<file path="src/rtl/rr_arbiter_8.sv">
// Eight-way round-robin arbiter with a registered one-hot grant, release on
// done / dropped request / hold limit, and a one-cycle timeout pulse.
module rr_arbiter_8 #(
    parameter int MAX_HOLD = 16,
    parameter int CNT_W    = 8
) (
    input  logic       clk,
    input  logic       rst,
    input  logic [7:0] req,
    input  logic       done,
    output logic [7:0] grant,
    output logic [2:0] grant_idx,
    output logic       grant_valid,
    output logic       timeout
);

    typedef enum logic {S_IDLE, S_GRANT} state_t;

    state_t             r_state, w_state_nxt;
    logic [2:0]         r_ptr, w_ptr_nxt;
    logic [CNT_W-1:0]   r_cnt, w_cnt_nxt;
    logic [7:0]         r_grant, w_grant_nxt;
    logic [2:0]         r_idx, w_idx_nxt;
    logic               r_valid, w_valid_nxt;
    logic               r_timeout, w_timeout_nxt;

    logic [15:0]        w_dbl;
    logic [7:0]         w_rot;
    logic [2:0]         w_off;
    logic [2:0]         w_sel;
    logic               w_found;
    logic               w_rel_done, w_rel_drop, w_rel_lim;

    // Rotate req so the pointer position lands at bit 0; the lowest set bit
    // of the rotated vector is then the round-robin winner.
    always_comb begin
        w_dbl   = {req, req};
        w_rot   = 8'(w_dbl >> r_ptr);
        w_off   = 3'd0;
        w_found = |req;
        for (int i = 7; i >= 0; i--) begin
            if (w_rot[i]) w_off = 3'(i);
        end
        w_sel = r_ptr + w_off;
    end

    assign w_rel_done = done;
    assign w_rel_drop = ~req[r_idx];
    assign w_rel_lim  = (r_cnt == CNT_W'(MAX_HOLD - 1));

    always_comb begin
        w_state_nxt   = r_state;
        w_ptr_nxt     = r_ptr;
        w_cnt_nxt     = r_cnt;
        w_grant_nxt   = r_grant;
        w_idx_nxt     = r_idx;
        w_valid_nxt   = r_valid;
        w_timeout_nxt = 1'b0;
        case (r_state)
            S_IDLE: begin
                if (w_found) begin
                    w_grant_nxt = 8'b1 << w_sel;
                    w_idx_nxt   = w_sel;
                    w_valid_nxt = 1'b1;
                    w_cnt_nxt   = '0;
                    w_state_nxt = S_GRANT;
                end
            end
            S_GRANT: begin
                if (w_rel_done || w_rel_drop || w_rel_lim) begin
                    w_grant_nxt   = 8'h00;
                    w_valid_nxt   = 1'b0;
                    w_ptr_nxt     = r_idx + 3'd1;
                    w_cnt_nxt     = '0;
                    w_state_nxt   = S_IDLE;
                    w_timeout_nxt = w_rel_lim && !w_rel_done && !w_rel_drop;
                end else begin
                    w_cnt_nxt = r_cnt + 1'b1;
                end
            end
            default: w_state_nxt = S_IDLE;
        endcase
    end

    always_ff @(posedge clk or posedge rst) begin
        if (rst) begin
            r_state   <= S_IDLE;
            r_ptr     <= 3'd0;
            r_cnt     <= '0;
            r_grant   <= 8'h00;
            r_idx     <= 3'd0;
            r_valid   <= 1'b0;
            r_timeout <= 1'b0;
        end else begin
            r_state   <= w_state_nxt;
            r_ptr     <= w_ptr_nxt;
            r_cnt     <= w_cnt_nxt;
            r_grant   <= w_grant_nxt;
            r_idx     <= w_idx_nxt;
            r_valid   <= w_valid_nxt;
            r_timeout <= w_timeout_nxt;
        end
    end

    assign grant       = r_grant;
    assign grant_idx   = r_idx;
    assign grant_valid = r_valid;
    assign timeout     = r_timeout;

endmodule

</file>
<file path="config.mk">
export PLATFORM = asap7
export DESIGN_NAME = rr_arbiter_8
export DESIGN_NICKNAME = d
export VERILOG_FILES = /design/src/rtl/rr_arbiter_8.sv
export SDC_FILE = /design/constraint.sdc
export NUM_CORES = 1
export LEC_CHECK = 0
export ABC_AREA = 1
export CAP_MARGIN = 20
export CORE_ASPECT_RATIO = 0.75
export CORE_MARGIN = 1
export CORE_UTILIZATION = 35
export CORNER = TC
export CTS_CLUSTER_DIAMETER = 10
export DETAILED_ROUTE_END_ITERATION = 16
export DONT_BUFFER_PORTS = 1
export PLACE_DENSITY = 0.55
export SYNTH_ARGS = -nofsm -noshare
export SYNTH_HDL_FRONTEND = slang
export SYNTH_SLANG_ARGS = --single-unit
</file>
<file path="constraint.sdc">
# times in ps, capacitances in fF
create_clock -name clk -period 470 [get_ports clk]
set_clock_uncertainty 10 [all_clocks]
set_input_delay 23.5 -clock clk [delete_from_list [all_inputs] [get_ports clk]]
set_output_delay 23.5 -clock clk [all_outputs]
set_load 1 [all_outputs]
</file>
== Yosys cells after proc, flatten, opt, wreduce, memory -nomap -nowiden ==
Index checks and enable logic that the tools add are counted.

* Input port bits: 11
* Output and inout port bits: 13
* Word-level logic and storage cells: 51
* Bits in registers: 25

* Muxes and demuxes: 24
* Add/sub/neg operators: 3
* Reductions and logical operators: 9
* Shift-type cells: 2
* Bitwise logic cells: 2
* Eq/ne operators: 3
* Order comparisons: 1

{| class="wikitable"
|+ Operators by type and width
! kind !! count
|-
| two-way mux 8 bit || 4
|-
| one-hot mux 8 bit (2 select lines) || 2
|-
| two-way mux 3 bit || 8
|-
| right shift 16 x 3 -> 8 bit || 1
|-
| adder 8 x 1 -> 8 bit, second input constant || 1
|-
| == test 8 x 4 -> 1 bit, second input constant || 1
|-
| OR reduction 8 bit || 1
|-
| left shift 1 x 3 -> 8 bit, first input constant || 1
|-
| two-way mux 1 bit || 7
|-
| AND reduction 2 bit || 3
|-
| < comparator 3 x 4 -> 1 bit, second input constant || 1
|-
| one-hot mux 1 bit (2 select lines) || 2
|-
| adder 3 x 1 -> 3 bit, second input constant || 1
|-
| adder 3 bit || 1
|-
| binary-select mux 1 bit (select 3 bit) || 1
|-
| logical AND 1 bit || 2
|-
| logical OR 1 bit || 2
|-
| inequality test 2 x 1 -> 1 bit, second input constant || 1
|-
| inequality test 2 bit, second input constant || 1
|-
| inverter 1 bit || 2
|-
| logical NOT 1 bit || 1
|}

== Longest topological paths before layout ==
* Word-level depth: 13
* Gate-level depth with buffers: 19

== Least setup slack after synthesis ==
OpenSTA, ideal clock, no wires.

* Path type: flip-flop to flip-flop
* From: register r_ptr[0]
* To: register r_grant[4], in the netlist grant[4]
* Data arrival time: 413.8 ps
* Library setup time: 28.4 ps
* Data required time: 431.6 ps
* Cell stages (with the launch flop): 19
* Path slack: 17.8 ps
* Cell sequence: DFFASRHQNx1 > BUFx12f > BUFx12f > NAND2x1 > AOI21x1 > OR3x2 > NAND2x2 > INVx2 > AOI21x1 > OAI21x1 > NAND3x1 > INVx1 > FAx1 > XOR2x2 > INVx1 > NAND2x1 > INVx2 > OAI21x1 > OAI21x1

* Cells in the longest elaborated chain, start to end: 13

{| class="wikitable"
|+ RTL lines
! item !! RTL line !! source
|-
| start: declaration || 20 || <nowiki>logic [2:0] r_ptr, w_ptr_nxt;</nowiki>
|-
| start signal: assignment || 96 || <nowiki>r_ptr <= w_ptr_nxt;</nowiki>
|-
| right shift 16 x 3 -> 8 bit || 38 || <nowiki>w_rot = 8'(w_dbl >> r_ptr);</nowiki>
|-
| two-way mux 3 bit (8 in a row) || 42 || <nowiki>if (w_rot[i]) w_off = 3'(i);</nowiki>
|-
| adder 3 bit * || 44 || <nowiki>w_sel = r_ptr + w_off;</nowiki>
|-
| left shift 1 x 3 -> 8 bit * || 62 || <nowiki>w_grant_nxt = 8'b1 << w_sel;</nowiki>
|-
| two-way mux 8 bit * || 61 || <nowiki>if (w_found) begin</nowiki>
|-
| one-hot mux 8 bit (2 select lines) * || 59 || <nowiki>case (r_state)</nowiki>
|-
| end signal: assignment || 98 || <nowiki>r_grant <= w_grant_nxt;</nowiki>
|-
| end: declaration || 22 || <nowiki>logic [7:0] r_grant, w_grant_nxt;</nowiki>
|}

Every way passes the cells marked *; elsewhere a longest branch is shown, timed or not. The select of a mux whose other input is x is not followed.
A chain may end at the register's enable or synchronous reset.

== Worst setup path in the final report ==
* From: register r_ptr[0]
* To: register r_grant[6], in the netlist grant[6]

The elaborated chain is that of the path after synthesis.

==> impl_metrics.tcl <==
set metrics [dict create \
    outcome "finished clean" \
    vias_per_cell 6.49 \
    synth-seq-cells 25 \
    netlist_instances 293 \
    drtAntennaViolNets 0 \
    yosysUniqueCellTypes 32 \
    drt_wl_total_um 695 \
    final_core_util_pct 40.6 \
    slew_violations 0 \
    setup_viol 0 \
    dr_wl_m3_um 294 \
    fmax_ghz 2.22 \
    dr.pass1.iters 3 \
    path_common_cell "NAND2x1" \
    vias 2545 \
    hold-worst-slack_ps 8.77 \
    num_rows 31 \
    die_area_um2 144 \
    maxCapViolCount 0 \
    nFillCells 506 \
    grt_start_max_net_pins 26 \
    multiInputGateArea_um2 21.8 \
    syn-cell-area_um2 35.0 \
    end_kind "flop" \
    finalHoldViolCount 0 \
    vdd_drop_max_v 0.00408 \
    dr_wl_m4_um 64 \
    placed_area_um2 37.2 \
    cp_slowest_stage_delay_ps 63 \
    required_ps 496 \
    clk_latency_ps 54 \
    crit_type "flop to flop" \
    ys_warn_count 1 \
    final_nets 343 \
    crit_chain "BUFx10 -> BUFx3 -> NAND2x1 -> AOI21x1 -> OR3x1 -> NAND2x1 -> NAND2x2 -> AO21x2 -> AND2x2 -> FAx1 -> XOR2x2 -> INVx1 -> NAND2x1 -> INVx2 -> OAI21x1 -> OAI21x1" \
    synth.area.top_cells "DFFASRHQNx1, NAND2x1, AOI21x1" \
    core_area_um2 96.3 \
    design_area_um2 39.1 \
    antenna_cells 0 \
    crit_arrival_ps 478 \
    drive_above_1_share_pct 20.6 \
    post-route-min-period_ps 451 \
    cts_tree "done" \
    first_iter_violations 38 \
    grt_use_m4_pct 2.57 \
    path_clk_slew_ps 26 \
    p_leak_uw 0.0261 \
    overflow 0 \
    p_per_area_nw_per_um2 16500 \
    grt_pass1_wl_um 1140 \
    die_y_um 10.7 \
    hold_path_class "input pin to flop" \
    clockBufferDepth 2 \
    cp_max_fo 15 \
    drcViolationCount 0 \
    clockRootBuffer "BUFx4" \
    dp_hpwl_um 548 \
    io_pins 24 \
    syn_to_final_growth_pct 11.8 \
    grt_pass1_vias 2325 \
    slowest_stage "DFFASRHQNx1" \
    m2_usage_pct 16.1 \
    grt_use_m3_pct 10.7 \
    max-slew-margin-rel_pct 31.5 \
    gp_congestion 0.551 \
    cts_made_buffers 3 \
    initial_core_util_pct 36.3 \
    h-tree-depth 1 \
    grt.busiest_layer "M2" \
    seqCellArea_um2 9.48 \
    tightest_slew_ps 219 \
    drt-m2-wl_um 322 \
    grt_usage_pct 6.15 \
    start_kind "flop" \
    synth_top_area_cell "DFFASRHQNx1" \
    post_drt_wl_per_cell_um 1.77 \
    synth-seq-area-share_pct 27.1 \
    synth_top_area_share_pct 27.1 \
    io_buffers 0 \
    clock_sinks 25 \
    syn_avg_cell_area_um2 0.119 \
    post-route-period-util_pct 96.0 \
    die_w_um 13.5 \
]
## cell families after synthesis
kind of cell	count (synthesis)	synth area share, %
XOR/XNOR	6	2.75
flip-flops	25	27.1
other	1	0.125
buffers and inverters	64	11.9
adder cells (fa/ha/maj)	1	0.584
AND/OR/NAND/NOR	113	31.1
AO/OA/AOI/OAI	83	26.4
## metal layers
layer | share of wire, % | vias up
M2 | 46 | 1424
M3 | 42 | 110
M4 | 9.2 | 16
M1 | - | 995
M5 | 1.9 | 0
M6 | 0 | 0
M7 | 0 | -
## per-stage QoR
step | instances | setup TNS [ps] | worst slack, ps | power, uW
after floorplan | 317 | 0 | 17.8 | 550
after global placement | 377 | 0 | 12.8 | 583
after detailed placement | 377 | 0 | 6.57 | 583
after CTS | 383 | 0 | 7.13 | 617
after global routing | 392 | -1.43 | -0.866 | 674
final | 392 | 0 | 18.9 | 644
## report_power, final
part / internal (uW) / switching, uW
Combinational: 195 / 319
Clock: 13.8 / 18.9
Sequential: 78.4 / 18.1
## worst max-delay path: cells and delay by family (launching register included)
kind                       cells  cell delay (ps)
xor gates and xnor gates       1               34
AOI/OAI and AO/OA              4               86
buffers and inverters          4               81
and+or+nand+nor                6              127
DFF                            1               63
adders and majority gates      1               25
## cell type report
| type | count | share of cell area (%) |
|---|---|---|
| tie cells | 25 | 2.80 |
| well taps | 62 | 4.62 |
| multi-input cells | 203 | 55.7 |
| flip-flops and latches | 25 | 24.2 |
| inverters | 53 | 6.64 |
| clock buffers | 4 | 0.969 |
| repair buffers | 20 | 5.00 |
## worst paths after layout
path | slack (ps) | startpoint | cells past startpoint | to
setup / recovery | 19 | r_ptr[0]$_DFFE_PP0P_ | 16 | grant[6]$_DFFE_PP0P_
hold / removal | 9 | done | 5 | timeout$_DFF_PP0_
setup reg to reg | 19 | r_ptr[0]$_DFFE_PP0P_ | 16 | grant[6]$_DFFE_PP0P_
hold reg to reg | 47 | r_cnt[2]$_DFFE_PP0P_ | 1 | r_cnt[2]$_DFFE_PP0P_
max in group asynchronous | 404 | rst | 2 | r_cnt[4]$_DFFE_PP0P_
min in group asynchronous | 10 | rst | 2 | grant[0]$_DFFE_PP0P_
## synth_stat cells, drive strengths merged
library cell   n
AND3          11
AND4           4
AND5           2
OR4            2
AO21          15
OR3           14
OA21           2
NOR2          13
OAI21         31
AOI21         33
INV           53
TIEHI          1
NAND2         55
NAND3          5
AND2           7
AO32           2
DFFASRHQN     25
FA             1
XOR2           6
BUF           11
## cell usage in the layout, fill, tap and decap left out, types with 3 or more instances in the layout
| cell | synthesis | routed |
|---|---|---|
| BUFx4 | 1 | 3 |
| AND3x2 | 0 | 3 |
| TIEHIx1 | 1 | 25 |
| NAND2x2 | 6 | 14 |
| AOI21x1 | 33 | 33 |
| NAND2x1 | 49 | 41 |
| AND4x1 | 4 | 4 |
| INVx2 | 5 | 5 |
| OAI21x1 | 31 | 31 |
| INVx1 | 45 | 45 |
| BUFx3 | 2 | 15 |
| AO21x1 | 13 | 13 |
| NOR2x1 | 12 | 12 |
| AND2x2 | 6 | 6 |
| XOR2x2 | 6 | 6 |
| AND3x1 | 11 | 8 |
| BUFx2 | 3 | 3 |
| DFFASRHQNx1 | 25 | 25 |
| NAND3x1 | 5 | 5 |
| OR3x1 | 13 | 13 |
## state kept, by name (all words and copies together) (netlist names)
signal       cells
grant_idx        3
r_cnt            8
timeout          1
grant_valid      1
r_state          1
r_ptr            3
grant            8
## repair_timing
item	in CTS	in global routing
endpoints found under the setup margin	0	9
setup buffers	0	9
hold endpoints to repair	26	0
hold buffers	2	0
resized for setup	0	12
No activity file was read; power rests on OpenSTA's default activity.
